--- config.mk ---
export PLATFORM = asap7
export DESIGN_NAME = mm2x2_stream_ctrl
export DESIGN_NICKNAME = d
export VERILOG_FILES = /design/src/rtl/mm2x2_stream_ctrl.sv
export SDC_FILE = /design/constraint.sdc
export NUM_CORES = 1
export LEC_CHECK = 0
export BUFFER_PORTS_ARGS = -buffer_cell BUFx3_ASAP7_75t_R
export CAP_MARGIN = 20
export CORE_UTILIZATION = 50
export CORNER = BC
export DETAILED_ROUTE_END_ITERATION = 8
export PLACE_DENSITY = 0.9
export SETUP_SLACK_MARGIN = 40.0
export SLEW_MARGIN = 0
export SYNTH_ARGS = -nofsm -noshare
export SYNTH_HDL_FRONTEND = slang
export SYNTH_SLANG_ARGS = --single-unit
--- constraint.sdc ---
# times in ps, capacitances in fF
create_clock -name clk -period 217 [get_ports clk]
set_clock_uncertainty 20 [all_clocks]
set_input_delay 54.25 -clock clk [delete_from_list [all_inputs] [get_ports clk]]
set_output_delay 54.25 -clock clk [all_outputs]
set_load 2 [all_outputs]
--- src/rtl/mm2x2_stream_ctrl.sv ---
// Stream front end for the 2x2 matrix multiplier: loads eight operand words,
// waits a fixed compute latency, captures the four products and drains them.
module mm2x2_stream_ctrl #(
    parameter int DATA_W  = 16,
    parameter int ACC_W   = 32,
    parameter int LATENCY = 20
) (
    input  logic              clk,
    input  logic              rst,
    input  logic [DATA_W-1:0] s_data,
    input  logic              s_valid,
    output logic              s_ready,
    output logic [ACC_W-1:0]  m_data,
    output logic              m_valid,
    input  logic              m_ready,
    output logic              m_last,
    output logic              busy,
    output logic [DATA_W-1:0] mm_a00,
    output logic [DATA_W-1:0] mm_a01,
    output logic [DATA_W-1:0] mm_a10,
    output logic [DATA_W-1:0] mm_a11,
    output logic [DATA_W-1:0] mm_b00,
    output logic [DATA_W-1:0] mm_b01,
    output logic [DATA_W-1:0] mm_b10,
    output logic [DATA_W-1:0] mm_b11,
    input  logic [ACC_W-1:0]  mm_c00,
    input  logic [ACC_W-1:0]  mm_c01,
    input  logic [ACC_W-1:0]  mm_c10,
    input  logic [ACC_W-1:0]  mm_c11
);

    localparam logic [1:0] ST_LOAD  = 2'd0;
    localparam logic [1:0] ST_WAIT  = 2'd1;
    localparam logic [1:0] ST_DRAIN = 2'd2;

    // The wait counter only ever reaches LATENCY-1.
    localparam int CNT_W = (LATENCY > 1) ? $clog2(LATENCY) : 1;
    localparam logic [CNT_W-1:0] WAIT_LAST = CNT_W'(LATENCY - 1);

    logic [1:0]       state_reg;
    logic [2:0]       load_idx_reg;
    logic [CNT_W-1:0] wait_cnt_reg;
    logic [1:0]       drain_idx_reg;

    logic [DATA_W-1:0] op_word  [8];
    logic [ACC_W-1:0]  res_word [4];
    logic [ACC_W-1:0]  c_word   [4];

    logic s_fire;
    logic m_fire;
    logic capture;

    assign s_ready = (state_reg == ST_LOAD) & ~rst;
    assign m_valid = (state_reg == ST_DRAIN) & ~rst;
    assign busy    = (state_reg == ST_WAIT) | (state_reg == ST_DRAIN);
    assign s_fire  = s_ready & s_valid;
    assign m_fire  = m_valid & m_ready;
    assign capture = (state_reg == ST_WAIT) && (wait_cnt_reg == WAIT_LAST);

    always_ff @(posedge clk) begin
        if (rst) begin
            state_reg     <= ST_LOAD;
            load_idx_reg  <= 3'd0;
            wait_cnt_reg  <= '0;
            drain_idx_reg <= 2'd0;
        end else begin
            case (state_reg)
                ST_LOAD: begin
                    if (s_fire) begin
                        load_idx_reg <= load_idx_reg + 3'd1;
                        if (load_idx_reg == 3'd7) begin
                            state_reg    <= ST_WAIT;
                            wait_cnt_reg <= '0;
                        end
                    end
                end
                ST_WAIT: begin
                    if (capture) begin
                        state_reg     <= ST_DRAIN;
                        drain_idx_reg <= 2'd0;
                    end else begin
                        wait_cnt_reg <= wait_cnt_reg + 1'b1;
                    end
                end
                ST_DRAIN: begin
                    if (m_fire) begin
                        drain_idx_reg <= drain_idx_reg + 2'd1;
                        if (drain_idx_reg == 2'd3) begin
                            state_reg <= ST_LOAD;
                        end
                    end
                end
                default: state_reg <= ST_LOAD;
            endcase
        end
    end

    // Each operand register loads only on the accept that targets its slot,
    // so a partial reload leaves the later words of the previous job intact.
    for (genvar gi = 0; gi < 8; gi++) begin : g_op
        logic [DATA_W-1:0] word_reg;
        always_ff @(posedge clk) begin
            if (rst) begin
                word_reg <= '0;
            end else if (s_fire && (load_idx_reg == 3'(gi))) begin
                word_reg <= s_data;
            end
        end
        assign op_word[gi] = word_reg;
    end

    assign c_word[0] = mm_c00;
    assign c_word[1] = mm_c01;
    assign c_word[2] = mm_c10;
    assign c_word[3] = mm_c11;

    for (genvar gi = 0; gi < 4; gi++) begin : g_res
        logic [ACC_W-1:0] word_reg;
        always_ff @(posedge clk) begin
            if (rst) begin
                word_reg <= '0;
            end else if (capture) begin
                word_reg <= c_word[gi];
            end
        end
        assign res_word[gi] = word_reg;
    end

    assign mm_a00 = op_word[0];
    assign mm_a01 = op_word[1];
    assign mm_a10 = op_word[2];
    assign mm_a11 = op_word[3];
    assign mm_b00 = op_word[4];
    assign mm_b01 = op_word[5];
    assign mm_b10 = op_word[6];
    assign mm_b11 = op_word[7];

    // Result regs and index only move on capture/handshake, so m_data holds under backpressure.
    assign m_data = res_word[drain_idx_reg];
    assign m_last = m_valid & (drain_idx_reg == 2'd3);

endmodule

## Word level (Yosys, flattened, before mapping)

Index checks and enable logic that the tools add are counted.

| storage, ports and cells | value |
|---|---|
| input port bits | 148 |
| register bits after elaboration | 268 |
| output and inout bits | 164 |
| word-level logic and storage cells | 78 |

| cells by class | value |
|---|---|
| reductions and logical operators | 17 |
| muxes and demuxes | 16 |
| add/subtract/negate cells | 3 |
| bitwise gates (word level) | 8 |
| equal/unequal tests | 17 |
| $lt $le $gt $ge | 1 |

Operators by type and width:

| kind | count |
|---|---|
| 32-bit binary-select mux with 2-bit select | 1 |
| 32-bit two-way mux | 2 |
| 5-bit two-way mux | 3 |
| 2-bit two-way mux | 7 |
| 3-bit == test (second input constant) | 4 |
| 5-bit case mux with 2 select lines | 1 |
| 1-bit logical AND | 9 |
| 2-bit != test (second input constant) | 4 |
| 3-bit by 2-bit == test with 1-bit output (second input constant) | 2 |
| 2-bit case mux with 3 select lines | 1 |
| 5-bit by 1-bit adder with 5-bit output (second input constant) | 1 |
| 1-bit AND | 5 |
| 5-bit == test (second input constant) | 1 |
| 5-bit AND reduction | 1 |
| 2-bit == test (second input constant) | 2 |
| 2-bit by 1-bit != test with 1-bit output (second input constant) | 2 |
| 2-bit case mux with 2 select lines | 1 |
| 4-bit AND reduction | 1 |
| 2-bit nonzero test | 2 |
| 3-bit by 1-bit adder with 3-bit output (second input constant) | 1 |
| 3-bit by 1-bit == test with 1-bit output (second input constant) | 1 |
| 3-bit greater-or-equal comparator (second input constant) | 1 |
| 3-bit logical NOT | 1 |
| 2-bit NOT with 3-bit output | 1 |
| other kinds (7) | 7 |

## Logic depth before layout (Yosys ltp)

Gate-level depths: netlist (run 1).

| logic depth | value |
|---|---|
| depth in word-level cells | 5 |
| mapped depth | 8 |
| depth with buffers taken out | 5 |

## Worst setup path after synthesis (run 1)

No wires, ideal clock.

| path | value |
|---|---|
| kind | input-to-output |
| from | input rst |
| to | output m_last |
| stages on the path | 6 |
| slack | -6.1 ps |
| buffers on the path | 2 |
| arrival | 148.9 ps |
| data required time | 142.8 ps |
| cell sequence | BUFx3 INVx1 BUFx2 AND3x1 NAND2x1 INVx1 |

| on the way | value |
|---|---|
| longest elaborated chain between the ends | 3 |

Ends and longest elaborated chain:

| what | RTL line | source |
|---|---|---|
| start, declared | 9 | `input logic rst,` |
| 1-bit NOT | 54 | `assign m_valid = (state_reg == ST_DRAIN) & ~rst;` |
| 1-bit AND | 54 |  |
| via m_valid | 14 | `output logic m_valid,` |
| 1-bit AND | 140 | `assign m_last = m_valid & (drain_idx_reg == 2'd3);` |
| end, declared | 16 | `output logic m_last,` |

The timed path passes the listed nets, and every way through them passes these cells.

## Worst setup path in the final report (run 1)

| path | value |
|---|---|
| from | register drain_idx_reg[0] |
| to | output m_data[18] |

| on the way | value |
|---|---|
| longest elaborated chain between the ends | 4 |

Ends and longest elaborated chain:

| what | RTL line | source |
|---|---|---|
| start, declared | 43 | `logic [1:0] drain_idx_reg;` |
| start signal, assigned | 87 | `drain_idx_reg <= drain_idx_reg + 2'd1;` |
| 2-bit NOT with 3-bit output (implied by the code) | 139 | `assign m_data = res_word[drain_idx_reg];` |
| 32-bit binary-select mux with 2-bit select | 139 |  |
| 32-bit two-way mux (implied by the code) (2 in series) | 139 |  |
| end, declared | 13 | `output logic [ACC_W-1:0] m_data,` |

No other way between the ends. The select of a mux whose other input is x is not followed.

==> results by group, run 1 <==
Outcome
  – Outcome: finished with violations
  – Failing checks: negative setup slack

Logic synthesis
  – Seq/Total Area, Yosys: 45.5%
  – Synth Register Bits: 268
  – Adder-cell area share of the yosys netlist: 0%
  – Xor/xnor share of the synthesized area: 0.0934%
  – Largest cells by area after synthesis: DFFHQNx1, OA211x2, NAND2x1, INVx1, AO21x1
  – Compound-Gate Fraction of Synth Area: 26.4%
  – Synthesized area: 172 µm²
  – Ys flop type: DFFHQNx1
  – Async SR Flop Fraction: 0%
  – Synth top area share: 45.5%
  – Avg Cell Area, Syn: 0.133 µm²
  – Cell taking the most area after synthesis: DFFHQNx1
  – Most numerous cell in the Yosys netlist: OA211x2
  – Simple logic cell fraction of the synthesized area: 17.5%
  – Mapped Cells: 1294
  – Syn Nets: 1442
  – Main combinational cell family by area after synthesis: compound AO/OA/AOI/OAI gates
  – List of most frequent post-synthesis cells: OA211x2, DFFHQNx1, NAND2x1, INVx1, BUFx2
  – Synth unique cells: 32
  – Synth warn: 1

Critical path
  – Slowest-stage cell, CP: DFFHQNx2
  – Crit Path Max Fanout: 10
  – Cell mode on critical path: BUFx6f
  – CP peak stage delay: 45 ps
  – Critical path class: reg -> out
  – WP data arrival: 231 ps
  – Worst EP required: 143 ps
  – Critical Path Source Type: flop
  – Critical path cell sequence: BUFx6f -> BUFx6f -> NAND2x1 -> OA211x2 -> AO21x1 -> BUFx3
  – Crit path capture type: output pin

Global route
  – First-pass GRT wire length: 9.47 mm
  – Total grt overflow: 0
  – Gr usage total: 17.9%
  – Vias in the first global route: 16500
  – Largest net degree at the start of global routing: 66

Drt
  – DRC: 0
  – DRT Wirelength: 7.46 mm
  – DR WL/cell: 3.20 µm
  – Drt first pass iters: 5
  – M3 wire length: 3.76 mm
  – Wl on M2: 1.86 mm
  – Via/cell ratio: 7.89
  – Initial DRC count: 515
  – Final ANT Viol Nets: 0
  – M4 wire len: 1.19 mm
  – Total vias in the final route: 18400

Floorplanning
  – Die width: 20.5 µm
  – DIE AREA: 422 µm²
  – Core area: 339 µm²
  – Initial core utilization: 50.7%
  – Num rows: 68
  – Die H: 20.5 µm
  – Num ports: 312

Final layout
  – Synthesis-to-finish area growth: 55.3%
  – ANT cells: 0
  – Fill cells: 1034
  – Fraction of layout cells with a size suffix above 1: 67.9%
  – Layout net count: 2321
  – Max FFs per register: 128

Timing
  – RSZ-0062 raised after global routing: yes
  – Setup Viol. Count Final: 391
  – Worst setup margin: -88.6 ps
  – Fmax: 3.27 GHz
  – Rel. slew slack: 63.7%
  – Fin crit period: 306 ps
  – Final period util: 141%
  – Worst hold slack: 2.63 ps
  – Least-Margin Pin Slew: 116 ps
  – Hold Vio Cnt, Final: 0
  – Max-slew violations: 0

Clock network
  – TritonCTS Buffers: 31
  – Clk slew on worst S/H paths: 13 ps
  – Clock root cell: BUFx4
  – H-tree Lvls: 1
  – Worst-Skew Late Latency: 77 ps
  – Maximum clock path buffer count: 3
  – Sinks on the clock net: 268
  – CTS tree: built

Power and ir drop
  – P_sw: 918 µW
  – Internal power: 2970 µW
  – P_leak: 0.226 µW
  – Tot Pwr: 3890 µW
  – Peak VDD IR: 6.68 mV
  – Pwr dens: 14600 nW/µm²
  – Net Sw Frac: 23.6%
  – Clock power share: 40.4%
  – Reg power frac: 48.7%
  – Gate power share: 10.9%

Placement
  – IO buf count: 311
  – DP HPWL: 3.17 mm
  – RD Place Congestion: 0.583

Min path
  – Hold Path Class: in -> reg

Flow run
  – Max cap viols: 0
==> layout make-up <==
cell class              instances  area [µm²]  share of cell area [%]
multi-input cells             744        81.5                    30.5
inverters                     176        7.98                    2.99
repair buffers                952        87.7                    32.9
well taps                     136        3.97                    1.49
clock inverters                 1       0.117                  0.0437
clock buffers                  52        7.41                    2.78
flip-flops and latches        268        78.2                    29.3
==> stage by stage <==
stage	area (µm²)	util (%)	setup slack, ps	instances	setup TNS, ps
after floorplan	175	-	1.12	1294	0
after global placement	203	59.9	-6.39	1714	-489
after detailed placement	203	59.9	-8.25	1714	-775
after CTS	254	74.9	-83.3	2218	-3251
after global routing	267	78.7	-94.6	2329	-9944
final	267	78.7	-88.6	2329	-8772
==> cell usage in the layout, fill, tap and decap left out, drive strengths merged <==
| cell | count |
|---|---|
| AND2 | 6 |
| OAI21 | 32 |
| OA211 | 290 |
| OA21 | 5 |
| AOI211 | 2 |
| NOR2 | 5 |
| AOI221 | 1 |
| INV | 177 |
| AO32 | 1 |
| NOR3 | 1 |
| XNOR2 | 1 |
| BUF | 1004 |
| OR2 | 67 |
| OR3 | 14 |
| AO21 | 67 |
| AO22 | 1 |
| OR4 | 2 |
| AO221 | 3 |
| AND3 | 8 |
| AND5 | 2 |
| DFFHQN | 268 |
| NAND2 | 232 |
| AND4 | 3 |
| AOI21 | 1 |
==> per-layer routing <==
layer	track usage (%)	vias up	share of wire [%]
M5	8.16	13	8.6
M7	0	-	0.17
M2	33.2	9402	25
M6	0	4	0.094
M1	-	6120	-
M3	38.9	2315	50
M4	6.86	520	16
==> worst max-delay path: cells and delay by family (launching register included) <==
family	cells	cell delay, ps
AOI/OAI and AO/OA	2	45
and+or+nand+nor	1	8
buffers and inverters	3	53
DFF	1	45
==> cells by family (layout without fill, tap and decap cells) <==
family,Yosys count,in the layout
AOI/OAI and AO/OA,403,403
xor gates and xnor gates,1,1
buffers and inverters,285,1181
DFF,268,268
and+or+nand+nor,337,340
==> power groups by stage <==
stage,clock [µW],combinational (µW),sequential (µW)
after CTS,1500,366,1890
after global placement,0,219,1950
after floorplan,0,91.1,1950
after global routing,1590,429,1890
after detailed placement,0,219,1950
final,1570,424,1890
==> timing repair <==
| action | 4_1_cts | 5_1_grt |
|---|---|---|
| hold buffers | 294 | 47 |
| pin swaps | 93 | 16 |
| gates resized for setup | 171 | 67 |
| endpoints found under the setup margin | 430 | 431 |
| endpoints found under the hold margin | 260 | 48 |
| setup buffers | 114 | 61 |
| gates cloned | 43 | 3 |
==> final timing paths <==
kind / from / end / slack, ps / cells past startpoint
setup / recovery: drain_idx_reg[0]$_SDFFE_PP0P_ / m_data[18] / -89 / 6
hold / removal: mm_c01[6] / g_res[1].word_reg[6]$_SDFFE_PP0P_ / 3 / 4
setup reg to reg: state_reg[0]$_SDFFE_PP0P_ / mm_a10[14]$_SDFFE_PP0P_ / -33 / 8
hold reg to reg: g_res[3].word_reg[2]$_SDFFE_PP0P_ / g_res[3].word_reg[2]$_SDFFE_PP0P_ / 32 / 2
Note: power is estimated with default switching activity, not from simulation.
==> inputs of run 2 (changes only) <==
- CORE_UTILIZATION: 50 -> 40
- PLACE_DENSITY: 0.9 -> 0.77
==> run 2 against run 1 <==
- the run still ends with negative setup slack unresolved
- sequential power about the same
- largest power group unchanged
- routed wire length fell by 17%
- clock-buffer cell count is 3 higher
- first-iteration DRC count down 29%
- critical path type unchanged
==> results by group, run 2 (synthesis gave the netlist of run 1 again) <==
Floorplanning
  – Initial core utilization: 40.5%
  – Die H: 22.7 µm
  – DIE AREA: 516 µm²
  – Num rows: 76
  – Num ports: 312
  – Core area: 424 µm²
  – Die width: 22.7 µm

Global route
  – Vias in the first global route: 15500
  – Gr usage total: 13.1%
  – Largest net degree at the start of global routing: 151
  – First-pass GRT wire length: 8.51 mm
  – Total grt overflow: 0

Clock network
  – Sinks on the clock net: 268
  – H-tree Lvls: 1
  – Maximum clock path buffer count: 3
  – Clock root cell: BUFx4
  – Clk slew on worst S/H paths: 13 ps
  – CTS tree: built
  – TritonCTS Buffers: 31
  – Worst-Skew Late Latency: 79 ps

Critical path
  – WP data arrival: 238 ps
  – Start point of the critical path: drain_idx_reg[0]$_SDFFE_PP0P_
  – CP Capture Point: m_data[15]
  – Reg2Reg Depth: 10
  – Critical Path Source Type: flop
  – Reg-to-reg startpoint: state_reg[0]$_SDFFE_PP0P_
  – Critical path class: reg -> out
  – Worst R2R Setup Slack: -28 ps
  – R2r endpoint: wait_cnt_reg[3]$_SDFFE_PP0P_
  – Crit Path Max Fanout: 17
  – Worst EP required: 143 ps
  – Crit path capture type: output pin

Final layout
  – Most frequent cells in the layout: BUFx3, BUFx2, OA211x2
  – Layout net count: 2338
  – Final Core Density: 63.5%
  – Fraction of layout cells with a size suffix above 1: 68.4%
  – ANT cells: 0
  – Fill cells: 1621
  – Leading cell type in the layout, fill and taps excluded: BUFx3
  – Synthesis-to-finish area growth: 56.9%
  – Multi-input logic area: 81.7 µm²
  – FF/Latch Area: 78.2 µm²
  – Max FFs per register: 128
  – Final Cell Area: 270 µm²

Timing
  – Setup Viol. Count Final: 332
  – Fmax: 3.20 GHz
  – Rel. slew slack: 71.9%
  – Least-Margin Pin Slew: 90.0 ps
  – Worst setup margin: -95.0 ps
  – Worst hold slack: 6.10 ps
  – RSZ-0062 raised after global routing: yes
  – Final period util: 144%
  – Hold Vio Cnt, Final: 0
  – Max-slew violations: 0
  – Fin crit period: 312 ps

Placement
  – Post-place setup slack: -13.5 ps
  – IO buf count: 311
  – RD Place Congestion: 0.569
  – DP HPWL: 3.25 mm
  – Dpl cell area: 203 µm²

Power and ir drop
  – P_leak: 0.226 µW
  – Pwr dens: 14700 nW/µm²
  – Tot Pwr: 3960 µW
  – Peak VDD IR: 6.77 mV

Drt
  – Total vias in the final route: 16700
  – Via/cell ratio: 7.07
  – Final ANT Viol Nets: 0
  – DR WL/cell: 2.61 µm
  – Initial DRC count: 368
  – DRC: 0
  – Drt first pass iters: 4
  – DRT Wirelength: 6.18 mm

Min path
  – Hold Path Class: in -> reg
  – Hold path cells: 5

Outcome
  – Outcome: finished with violations
  – Failing checks: negative setup slack

Flow run
  – Max cap viols: 0
-- run 2: per-stage QoR --
step           setup TNS, ps  cells
6_report               -6674   2367
5_1_grt                -8344   2367
4_1_cts                -4681   2281
3_5_place_dp           -1510   1721
3_3_place_gp           -1194   1721
2_1_floorplan              0   1294
-- run 2: worst min-delay path by stage --
| stage | from | to |
|---|---|---|
| 3_3_place_gp | g_res[3].word_reg[13]$_SDFFE_PP0P_ | g_res[3].word_reg[13]$_SDFFE_PP0P_ |
| 4_1_cts | mm_c11[1] | g_res[3].word_reg[1]$_SDFFE_PP0P_ |
| 6_report | rst | wait_cnt_reg[1]$_SDFFE_PP0P_ |
| 2_1_floorplan | g_res[3].word_reg[0]$_SDFFE_PP0P_ | g_res[3].word_reg[0]$_SDFFE_PP0P_ |
| 5_1_grt | mm_c11[29] | g_res[3].word_reg[29]$_SDFFE_PP0P_ |
| 3_5_place_dp | g_res[3].word_reg[6]$_SDFFE_PP0P_ | g_res[3].word_reg[6]$_SDFFE_PP0P_ |
-- run 2: metal layers --
metal	up-vias	GRT usage, %	wire length (µm)
M1	6159	-	-
M2	8836	26.8	1890
M3	1495	28.1	3110
M4	243	5.02	903
M5	0	3.52	273
M6	0	0	0
M7	-	0	0
-- run 2: cell type report --
type / count / area share (%)
Inverter: 176 / 2.95
Timing Repair Buffer: 968 / 33.0
Clock inverter: 3 / 0.0811
Clock buffer: 55 / 3.03
Timing Repair inverter: 1 / 0.0216
Tap cell: 152 / 1.64
Sequential cell: 268 / 29.0
Multi-Input combinational cell: 744 / 30.3
-- run 2: critical path, stage by stage, from the launching register on --
cell and delay, ps:
DFFHQNx2 48, BUFx6f 19, BUFx4f 22, OR2x2 21
OAI21x1 10, AO21x1 19, BUFx3 15
-- run 2: power breakdown --
| group | internal (µW) | leakage (µW) | switching (µW) | total (µW) |
|---|---|---|---|---|
| Clock | 932 | 0.00699 | 716 | 1650 |
| Sequential | 1880 | 0.0443 | 8.89 | 1890 |
| Combinational | 258 | 0.175 | 165 | 423 |
-- run 2: timing repair --
action	in CTS	in global routing
cloned	33	24
hold buffers	369	11
hold endpoints to repair	259	11
setup endpoints to repair	430	431
pin swaps	46	88
setup buffers	100	51
gates resized for setup	104	149
